===== src/rtl/mem_arb.sv =====
// Arbiter sharing one single-port memory between an instruction-fetch port and a data port.
// Data accesses win by default; a streak counter bounds how long fetch can be starved.
module mem_arb #(
   parameter int unsigned STARVE_LIMIT = 4
) (
   input  logic        clk,
   input  logic        rst,
   input  logic        if_req,
   input  logic [12:0] if_addr,
   output logic        if_gnt,
   output logic [15:0] if_rdata,
   output logic        if_valid,
   input  logic        dm_req,
   input  logic        dm_wr,
   input  logic [12:0] dm_addr,
   input  logic [15:0] dm_wdata,
   output logic        dm_gnt,
   output logic [15:0] dm_rdata,
   output logic        dm_valid,
   output logic        mem_en,
   output logic        mem_wr,
   output logic [12:0] mem_addr,
   output logic [15:0] mem_wdata,
   input  logic [15:0] mem_rdata
);

   localparam logic [3:0] LIMIT = 4'(STARVE_LIMIT);

   logic [3:0]  streak_q, streak_d;
   logic        if_valid_q, if_valid_d;
   logic [15:0] if_rdata_q, if_rdata_d;
   logic        dm_valid_q, dm_valid_d;
   logic [15:0] dm_rdata_q, dm_rdata_d;
   logic        fetch_turn;
   logic        if_gnt_w, dm_gnt_w;

   // Grant decision: fetch only beats a competing data request once the streak hits the limit.
   always_comb begin
      fetch_turn = (streak_q == LIMIT);
      if_gnt_w   = 1'b0;
      dm_gnt_w   = 1'b0;
      if (!rst) begin
         if (if_req && (!dm_req || fetch_turn)) begin
            if_gnt_w = 1'b1;
         end else if (dm_req) begin
            dm_gnt_w = 1'b1;
         end
      end
   end

   always_comb begin
      mem_en    = if_gnt_w | dm_gnt_w;
      mem_wr    = dm_gnt_w & dm_wr;
      mem_addr  = 13'h0000;
      mem_wdata = 16'h0000;
      if (if_gnt_w) begin
         mem_addr = if_addr;
      end else if (dm_gnt_w) begin
         mem_addr = dm_addr;
         if (dm_wr) begin
            mem_wdata = dm_wdata;
         end
      end
   end

   always_comb begin
      streak_d = streak_q;
      if (if_gnt_w || !if_req) begin
         streak_d = 4'd0;
      end else if (dm_gnt_w && (streak_q < LIMIT)) begin
         streak_d = streak_q + 4'd1;
      end
      if_valid_d = if_gnt_w;
      if_rdata_d = if_gnt_w ? mem_rdata : if_rdata_q;
      dm_valid_d = dm_gnt_w & ~dm_wr;
      dm_rdata_d = (dm_gnt_w && !dm_wr) ? mem_rdata : dm_rdata_q;
   end

   always_ff @(posedge clk) begin
      if (rst) begin
         streak_q   <= 4'd0;
         if_valid_q <= 1'b0;
         if_rdata_q <= 16'h0000;
         dm_valid_q <= 1'b0;
         dm_rdata_q <= 16'h0000;
      end else begin
         streak_q   <= streak_d;
         if_valid_q <= if_valid_d;
         if_rdata_q <= if_rdata_d;
         dm_valid_q <= dm_valid_d;
         dm_rdata_q <= dm_rdata_d;
      end
   end

   // A read granted just before reset is raised must not surface while reset is held.
   assign if_gnt   = if_gnt_w;
   assign dm_gnt   = dm_gnt_w;
   assign if_valid = if_valid_q & ~rst;
   assign if_rdata = rst ? 16'h0000 : if_rdata_q;
   assign dm_valid = dm_valid_q & ~rst;
   assign dm_rdata = rst ? 16'h0000 : dm_rdata_q;

endmodule


===== config.mk =====
export PLATFORM = ihp-sg13g2
export DESIGN_NAME = mem_arb
export DESIGN_NICKNAME = d
export VERILOG_FILES = /design/src/rtl/mem_arb.sv
export SDC_FILE = /design/constraint.sdc
export NUM_CORES = 1
export LEC_CHECK = 0
export BUFFER_PORTS_ARGS = -buffer_cell sg13g2_buf_2
export CAP_MARGIN = 20
export CORE_MARGIN = 20
export CORE_UTILIZATION = 46
export CTS_CLUSTER_DIAMETER = 120
export DETAILED_ROUTE_END_ITERATION = 8
export GPL_ROUTABILITY_DRIVEN = 0
export GPL_TIMING_DRIVEN = 0
export PLACE_DENSITY = 0.81
export SLEW_MARGIN = 40
export SYNTH_ARGS = -nofsm -noshare
export SYNTH_HDL_FRONTEND = slang
export SYNTH_SLANG_ARGS = --single-unit

===== constraint.sdc =====
create_clock -name clk -period 1.4 [get_ports clk]
set_input_delay 0.07 -clock clk [delete_from_list [all_inputs] [get_ports clk]]
set_output_delay 0.07 -clock clk [all_outputs]
set_load 0.005 [all_outputs]

# Yosys cells after proc, flatten, opt, wreduce, memory -nomap -nowiden
# Index checks and enable logic that the tools add are counted.
[word_totals]
reg_bits = 38
latchBits = 0
ramBits = 0
rom_bits = 0
input_bits = 63
output_inout_bits = 67
word_cells = 36
memories = 0
[op_classes]
addsub = 1
n_mul = 0
div_mod_pow = 0
n_lt_le_gt_ge = 1
eq_ne = 1
n_shift = 0
mux = 12
bitwise = 7
n_reduce_logical = 9
[ops]
columns = ["op", "count"]
rows = [
  ["two-way mux 16 bit", 5],
  ["two-way mux 13 bit", 2],
  ["two-way mux 1 bit", 5],
  ["adder 4 x 1 -> 4 bit (second input constant)", 1],
  ["AND 1 bit", 4],
  ["equality test 4 x 3 -> 1 bit (second input constant)", 1],
  ["< comparator 4 x 3 -> 1 bit (second input constant)", 1],
  ["logical AND 1 bit", 3],
  ["logical NOT 1 bit", 3],
  ["logical OR 1 bit", 2],
  ["inverter 1 bit", 2],
  ["OR reduction 2 bit", 1],
  ["OR 1 bit", 1],
]

# Longest topological paths before layout
# Gate-level depths: netlist of run 1.
[logic_depth]
ltp_word = 7
depth_mapped = 7
mapped_depth_nobuf = 4

# Worst setup path before layout of run 1
# Ideal clock, no wire load.
[synth_timing]
kind = "reg-to-reg"
startpoint = "register streak_q[3]"
endpoint = "register dm_rdata_q[10]"
setup_ns = 0.122
arrival_ns = 0.887
t_required_ns = 1.278
slack_ns = 0.391
path_stages_with_launch = 8
synth_period_minus_slack_ns = 1.009
cell_sequence = "dfrbpq_1 -> or2_1 -> or3_1 -> buf_8 -> nand3b_1 -> buf_8 -> buf_16 -> mux2_1"
[synth_between]
elab_chain_len = 6
[synth_rtl]
columns = ["item", "line_no", "source"]
rows = [
  ["from (decl)", "29", "logic [3:0] streak_q, streak_d;"],
  ["from (signal assigned)", "87", "streak_q <= streak_d;"],
  ["equality test 4 x 3 -> 1 bit", "39", "fetch_turn = (streak_q == LIMIT);"],
  ["logical OR 1 bit", "43", "if (if_req && (!dm_req || fetch_turn)) begin"],
  ["logical AND 1 bit", "43", ""],
  ["two-way mux 1 bit", "43", ""],
  ["two-way mux 1 bit", "42", "if (!rst) begin"],
  ["logical AND 1 bit", "76", "dm_rdata_d = (dm_gnt_w && !dm_wr) ? mem_rdata : dm_rdata_q;"],
  ["to (signal assigned)", "91", "dm_rdata_q <= dm_rdata_d;"],
  ["to (decl)", "33", "logic [15:0] dm_rdata_q, dm_rdata_d;"],
]
# No other way between the ends.
# A chain may end at the register's enable or synchronous reset.

# Worst setup path in the final report of run 1
[layout_timing]
startpoint = "register streak_q[3]"
endpoint = "output mem_wdata[9]"
[layout_between]
elab_chain_len = 7
[layout_rtl]
columns = ["item", "line_no", "source"]
rows = [
  ["equality test 4 x 3 -> 1 bit *", "39", ""],
  ["logical OR 1 bit *", "43", ""],
  ["logical AND 1 bit *", "43", ""],
  ["two-way mux 1 bit", "43", ""],
  ["two-way mux 1 bit", "42", ""],
  ["two-way mux 16 bit", "58", "end else if (dm_gnt_w) begin"],
  ["two-way mux 16 bit *", "56", "if (if_gnt_w) begin"],
  ["to (decl)", "23", "output logic [15:0] mem_wdata,"],
]
# Every way passes the cells marked *; elsewhere a longest branch is shown, timed or not.

==> impl_metrics.json, run 1 <==
{
  "yosys_warnings": 1,
  "synth_flop_cell": "dfrbpq_1",
  "wire_per_inst_um": 24.9,
  "hp-class": "input pin to register",
  "die_x_um": 131,
  "num_io_pins": 130,
  "routed_wl_um": 10000,
  "drv_fanout": 0,
  "finalSetupViolations": 0,
  "die_y_um": 131,
  "finalMaxSlewViolations": 0,
  "crit_start": "streak_q[3]",
  "track_usage": 0.0795,
  "clk_pin_slew_ns": 0.04,
  "r2r_cells": 8,
  "antenna_found_initial": 0,
  "finalNetCount": 465,
  "regToRegEndpoint": "dm_rdata_q[9]",
  "synth_cells": 208,
  "synth_cell_type_count": 25,
  "row_count": 23,
  "cellPowerDensity_nw_per_um2": 413,
  "worst-path-stages": 9,
  "clock_latency_ns": 0.22,
  "p_leak_nw": 187,
  "diodes": 0,
  "vias": 1965,
  "nWellTaps": 0,
  "crit_arrival_ns": 1.26,
  "grt_max_degree": 9,
  "cp_cell_sequence": "or2_1 -> or3_1 -> buf_8 -> and3_1 -> buf_8 -> buf_4 -> buf_4 -> and2_1 -> buf_2",
  "min_from": "mem_rdata[15]",
  "fmax_mhz": 751,
  "dpl-instance-area_um2": 5340,
  "path_buf_inv": 5,
  "synth_seq_area_share": 0.487,
  "period_needed_ns": 1.33,
  "worst_pin_slew_ns": 0.192,
  "final-instance-count-excl-fill": 402,
  "grt_overflow": 0,
  "drv_cap": 0,
  "ys_ff_latch": 38,
  "crit_required_ns": 1.33,
  "worstSetupStartpointType": "register",
  "status": "finished clean",
  "crit_fanout": 8,
  "start_util": 0.484,
  "cts_tree": "done",
  "synth_area_um2": 3820,
  "clock_skew_ns": 0.00395,
  "cts_max_level": 3,
  "critPathCapture": "mem_wdata[9]",
  "grt_pass1_vias": 2042,
  "drtIter0Drc": 118,
  "route.detailed.drc": 0,
  "worst_hold_slack_ns": 0.0502,
  "cts_buffers": 9,
  "drive_gt1_frac": 0.388,
  "first_pass_iters": 4,
  "relSlewSlack": 0.923,
  "syn2layout_area_growth_pct": 46.2,
  "avgViaCountPerCell": 4.89,
  "clock-sinks": 38,
  "r2r-start": "streak_q[3]",
  "endpoint_kind": "primary output",
  "clockBufferDepth": 2,
  "r2r_slack_ns": 0.14,
  "critPathMaxStageDelay_ns": 0.19,
  "hold_violations": 0,
  "period_share": 0.951,
  "synth_area_leader_cell": "dfrbpq_1",
  "placed_cells": 386,
  "ctsHoldBuffers": 0,
  "finalPower_mw": 2.31,
  "crit_type": "register to primary output",
  "yosysTopAreaCellShare": 0.487,
  "cp_top_family": "simple AND/OR/NAND/NOR gates",
  "crit_slowest_cell": "dfrbpq_2",
  "die_area_um2": 17200,
  "ys_top_cells_by_area": "dfrbpq_1 (49%), mux2_1 (15%), nor2b_1 (8.1%), nand3_1 (6.2%), and2_1 (4.0%)",
  "design_area_um2": 5580,
  "core_um2": 7890,
  "worst_ir_drop_vdd_uv": 5940,
  "grt_pass1_wl_um": 14800,
  "detail-route-antenna-nets": 0,
  "dp_hpwl_um": 8620,
  "root_buffer": "buf_4",
  "syn_avg_cell_area_um2": 18.4,
  "io_buffers": 127
}
==> metrics by stage <==
stage | setup TNS [ns] | setup WS [ns] | util
after floorplan | 0 | 0.391 | -
after detailed placement | -0.961 | -0.141 | 0.677
final | 0 | 0.0680 | 0.708
after global placement | 0 | 0.331 | 0.664
after global routing | -0.00482 | -0.00482 | 0.708
after CTS | 0 | 0.00429 | 0.699
==> area by class of cell <==
| type | count | area (um2) |
|---|---|---|
| sequential | 38 | 1870 |
| timing repair buffer | 147 | 1360 |
| fill | 374 | 2300 |
| clock buffer | 9 | 131 |
| clock inverter | 2 | 10.9 |
| tie | 38 | 276 |
| buffer | 18 | 283 |
| multi-input combinational | 144 | 1630 |
| inverter | 6 | 32.7 |
==> kinds of logic (layout without fill, tap and decap cells) <==
logic type,count (synthesis),in the layout,synth area share
flops,38,38,0.487
mux,32,32,0.152
xor+xnor,2,2,0.00760
buf+inv,25,182,0.0850
simple gates,94,94,0.228
other cells,1,38,0.00190
compound gates,16,16,0.0380
==> layer usage <==
layer	wire length, um	GRT usage	up-vias
Metal4	115	0	2
Metal5	6	0	-
Metal2	5560	0.206	854
Metal3	4350	0.123	30
Metal1	-	-	1079
==> power breakdown <==
part	switching, mW	internal, mW	total (mW)
clock	0.227	0.239	0.466
combinational	0.128	0.175	0.303
sequential	0.00700	1.53	1.54
total	0.362	1.95	2.31
==> cell usage in the layout, fill, tap and decap left out, drive strengths merged <==
| cell type | Yosys | final |
|---|---|---|
| a21oi | 15 | 15 |
| and2 | 17 | 17 |
| and3 | 3 | 3 |
| buf | 19 | 174 |
| dfrbpq | 38 | 38 |
| inv | 6 | 8 |
| mux2 | 32 | 32 |
| nand2 | 1 | 1 |
| nand2b | 3 | 3 |
| nand3 | 26 | 26 |
| nand3b | 1 | 1 |
| nor2 | 2 | 2 |
| nor2b | 34 | 34 |
| nor3 | 4 | 4 |
| nor4 | 1 | 1 |
| o21ai | 1 | 1 |
| or2 | 1 | 1 |
| or3 | 1 | 1 |
| tiehi | 1 | 38 |
| xnor2 | 1 | 1 |
| xor2 | 1 | 1 |
==> worst min path at each step <==
stage	end	slack, ns	cells past startpoint
floorplan	streak_q[0]	0.18	2
global placement	dm_rdata_q[15]	0.27	2
detailed placement	if_rdata_q[3]	0.27	2
CTS	dm_rdata_q[6]	0.04	2
global route	if_rdata_q[5]	0.02	2
finish	dm_rdata_q[15]	0.05	2
==> synthesized netlist by cell type (3+ instances only) <==
| cell type | instances |
|---|---|
| nor3_1 | 4 |
| inv_1 | 6 |
| mux2_1 | 32 |
| and2_1 | 17 |
| nand2b_1 | 3 |
| buf_2 | 3 |
| a21oi_1 | 15 |
| dfrbpq_1 | 38 |
| nor2b_1 | 34 |
| and3_1 | 3 |
| buf_1 | 9 |
| nand3_1 | 26 |
| buf_8 | 4 |
==> what timing repair did <==
item                                    4_1_cts  5_1_grt
hold endpoints to repair                      0        0
setup buffers                                 2        4
gates resized for setup                       6       13
pin swaps                                     0        5
endpoints found under the setup margin       21       23
==> worst register-to-register path, stage delays in order (launching register included) <==
cell	delay, ns
dfrbpq_2	0.19
or2_1	0.12
or3_1	0.16
buf_8	0.09
nand3b_1	0.06
buf_8	0.11
buf_16	0.07
buf_2	0.15
mux2_1	0.19
==> sequential cells by signal, indices dropped and copies added, names as in the netlist <==
name and count:
if_valid_q 1, if_rdata_q 16, dm_rdata_q 16, dm_valid_q 1
streak_q 4
Power figures use the tool's default switching activity.
==> run 2: changes to the inputs <==
--- a/config.mk
+++ b/config.mk
@@ -8,12 +8,12 @@
 export BUFFER_PORTS_ARGS = -buffer_cell sg13g2_buf_2
 export CAP_MARGIN = 20
 export CORE_MARGIN = 20
-export CORE_UTILIZATION = 46
+export CORE_UTILIZATION = 42
 export CTS_CLUSTER_DIAMETER = 120
 export DETAILED_ROUTE_END_ITERATION = 8
 export GPL_ROUTABILITY_DRIVEN = 0
 export GPL_TIMING_DRIVEN = 0
-export PLACE_DENSITY = 0.81
+export PLACE_DENSITY = 0.78
 export SLEW_MARGIN = 40
 export SYNTH_ARGS = -nofsm -noshare
 export SYNTH_HDL_FRONTEND = slang
==> constraint.sdc (replaced) <==
create_clock -name clk -period 1.1 [get_ports clk]
set_input_delay 0.055 -clock clk [delete_from_list [all_inputs] [get_ports clk]]
set_output_delay 0.055 -clock clk [all_outputs]
set_load 0.005 [all_outputs]
==> impl_metrics.json, run 2 (synthesis gave the netlist of run 1 again) <==
{
  "tns_ns": -4.53,
  "worst_pin_slew_ns": 0.219,
  "fillers": 420,
  "drtIter0Drc": 136,
  "crit_required_ns": 1.04,
  "rsz0062_at_grt": "yes",
  "worst_ir_drop_vdd_uv": 4760,
  "design_area_um2": 6050,
  "grt_pass1_vias": 2086,
  "endpoint_kind": "primary output",
  "first_pass_iters": 4,
  "core_um2": 8620,
  "placed_cells": 386,
  "period_needed_ns": 1.25,
  "worstSetupStartpointType": "register",
  "vias": 2026,
  "antenna_found_initial": 0,
  "critPathMostFrequentCell": "buf_8",
  "finalPower_mw": 3.02,
  "wire_per_inst_um": 26.2,
  "hp-class": "input pin to register",
  "avgViaCountPerCell": 4.93,
  "routed_wl_um": 10800,
  "min_from": "mem_rdata[9]",
  "grt_pass1_wl_um": 15000,
  "nWellTaps": 0,
  "num_io_pins": 130,
  "clock_latency_ns": 0.23,
  "cts_max_level": 3,
  "r2r-start": "streak_q[0]",
  "die_x_um": 135,
  "io_buffers": 127,
  "syn2layout_area_growth_pct": 58.3,
  "route.detailed.drc": 0,
  "cts_buffers": 9,
  "cts_tree": "done",
  "die_area_um2": 18300,
  "drv_cap": 0,
  "drv_fanout": 0,
  "holdPathEnd": "if_rdata_q[9]",
  "clock-sinks": 38,
  "grt_overflow": 0,
  "dpl-instance-area_um2": 5340,
  "final_cell_mix": "buf_2 (129), tiehi (38), nor2b_1 (34), dfrbpq_1 (34), mux2_1 (32)",
  "finalNetCount": 474,
  "diodes": 0,
  "cellPowerDensity_nw_per_um2": 499,
  "crit_type": "register to primary output",
  "ctsHoldBuffers": 0,
  "start_util": 0.443,
  "cp_top_family": "simple AND/OR/NAND/NOR gates",
  "r2r_cells": 9,
  "period_share": 1.13,
  "track_usage": 0.0784,
  "relSlewSlack": 0.913,
  "finalMaxSlewViolations": 0,
  "crit_slowest_cell": "dfrbpq_2",
  "path_buf_inv": 4,
  "failed_checks": "negative setup slack",
  "root_buffer": "buf_4",
  "setup_slack_ns": -0.146,
  "cp_cell_sequence": "or2_1 -> or3_1 -> buf_8 -> and3_2 -> buf_8 -> buf_16 -> and2_1 -> buf_2",
  "crit_arrival_ns": 1.19,
  "worst-path-stages": 8,
  "crit_fanout": 8,
  "dp_hpwl_um": 8670,
  "fmax_mhz": 802,
  "detail-route-antenna-nets": 0,
  "final_common_cell": "buf_2",
  "grt_max_degree": 9,
  "finalSetupViolations": 55,
  "clockBufferDepth": 2,
  "hold_violations": 0,
  "clk_pin_slew_ns": 0.04,
  "hold_depth": 2,
  "clock_skew_ns": 0.00680,
  "r2r_slack_ns": -0.09,
  "die_y_um": 135,
  "status": "finished with violations",
  "worst_hold_slack_ns": 0.0247,
  "critPathMaxStageDelay_ns": 0.19,
  "reg_top3": "dm_rdata_q (16), if_rdata_q (16), streak_q (4)",
  "final-instance-count-excl-fill": 411,
  "p_leak_nw": 211,
  "regToRegEndpoint": "dm_rdata_q[13]",
  "row_count": 24,
  "drive_gt1_frac": 0.411
}
## run 2: cell types whose count changed in the layout (fill, tap and decap cells not counted), sizes merged
cell | before | now
buf | 174 | 183
## run 2: layout make-up
class	instances	area [um2]	area share
Clock inverter	2	10.9	0.00180
Clock buffer	9	131	0.0216
Inverter	6	38.1	0.00630
Buffer	18	323	0.0534
Multi-Input combinational cell	144	1630	0.270
Timing Repair Buffer	156	1770	0.292
Tie cell	38	276	0.0456
Sequential cell	38	1870	0.309
## run 2: routing by layer
layer / wire, um / GRT usage
Metal2: 6050 / 0.207
Metal4: 94 / 0
Metal5: 0 / 0
Metal3: 4610 / 0.117
## run 2: repair_timing
| action | 4_1_cts | 5_1_grt |
|---|---|---|
| gates resized for setup | 38 | 17 |
| endpoints found under the setup margin | 56 | 66 |
| pin swaps | 12 | 11 |
| setup buffers | 14 | 2 |
## run 2: metrics by stage
step | utilization | worst slack, ns
global route | 0.701 | -0.220
global placement | 0.608 | 0.0322
detailed placement | 0.620 | -0.489
finish | 0.701 | -0.146
floorplan | - | 0.0908
CTS | 0.684 | -0.140
## run 2: how the worst max path moves through the flow
stage	from	endpoint	slack, ns
floorplan	streak_q[3]	dm_rdata_q[10]	0.09
global placement	streak_q[3]	dm_rdata_q[10]	0.03
detailed placement	streak_q[3]	if_rdata_q[2]	-0.49
CTS	streak_q[3]	mem_wdata[8]	-0.14
global route	streak_q[0]	mem_addr[9]	-0.22
finish	streak_q[0]	mem_wdata[13]	-0.15
## run 2: worst register-to-register path, delay by kind of cell, from the launching register on
family / cells / stage delay (ns)
and+or+nand+nor: 3 / 0.35
buffers and inverters: 5 / 0.40
DFF: 1 / 0.19
muxes: 1 / 0.15
## run 2: where the power goes
group | total (mW) | switching (mW) | internal, mW
Sequential | 1.96 | 0.00883 | 1.95
Combinational | 0.447 | 0.176 | 0.271
Clock | 0.614 | 0.309 | 0.305
Total | 3.02 | 0.494 | 2.52
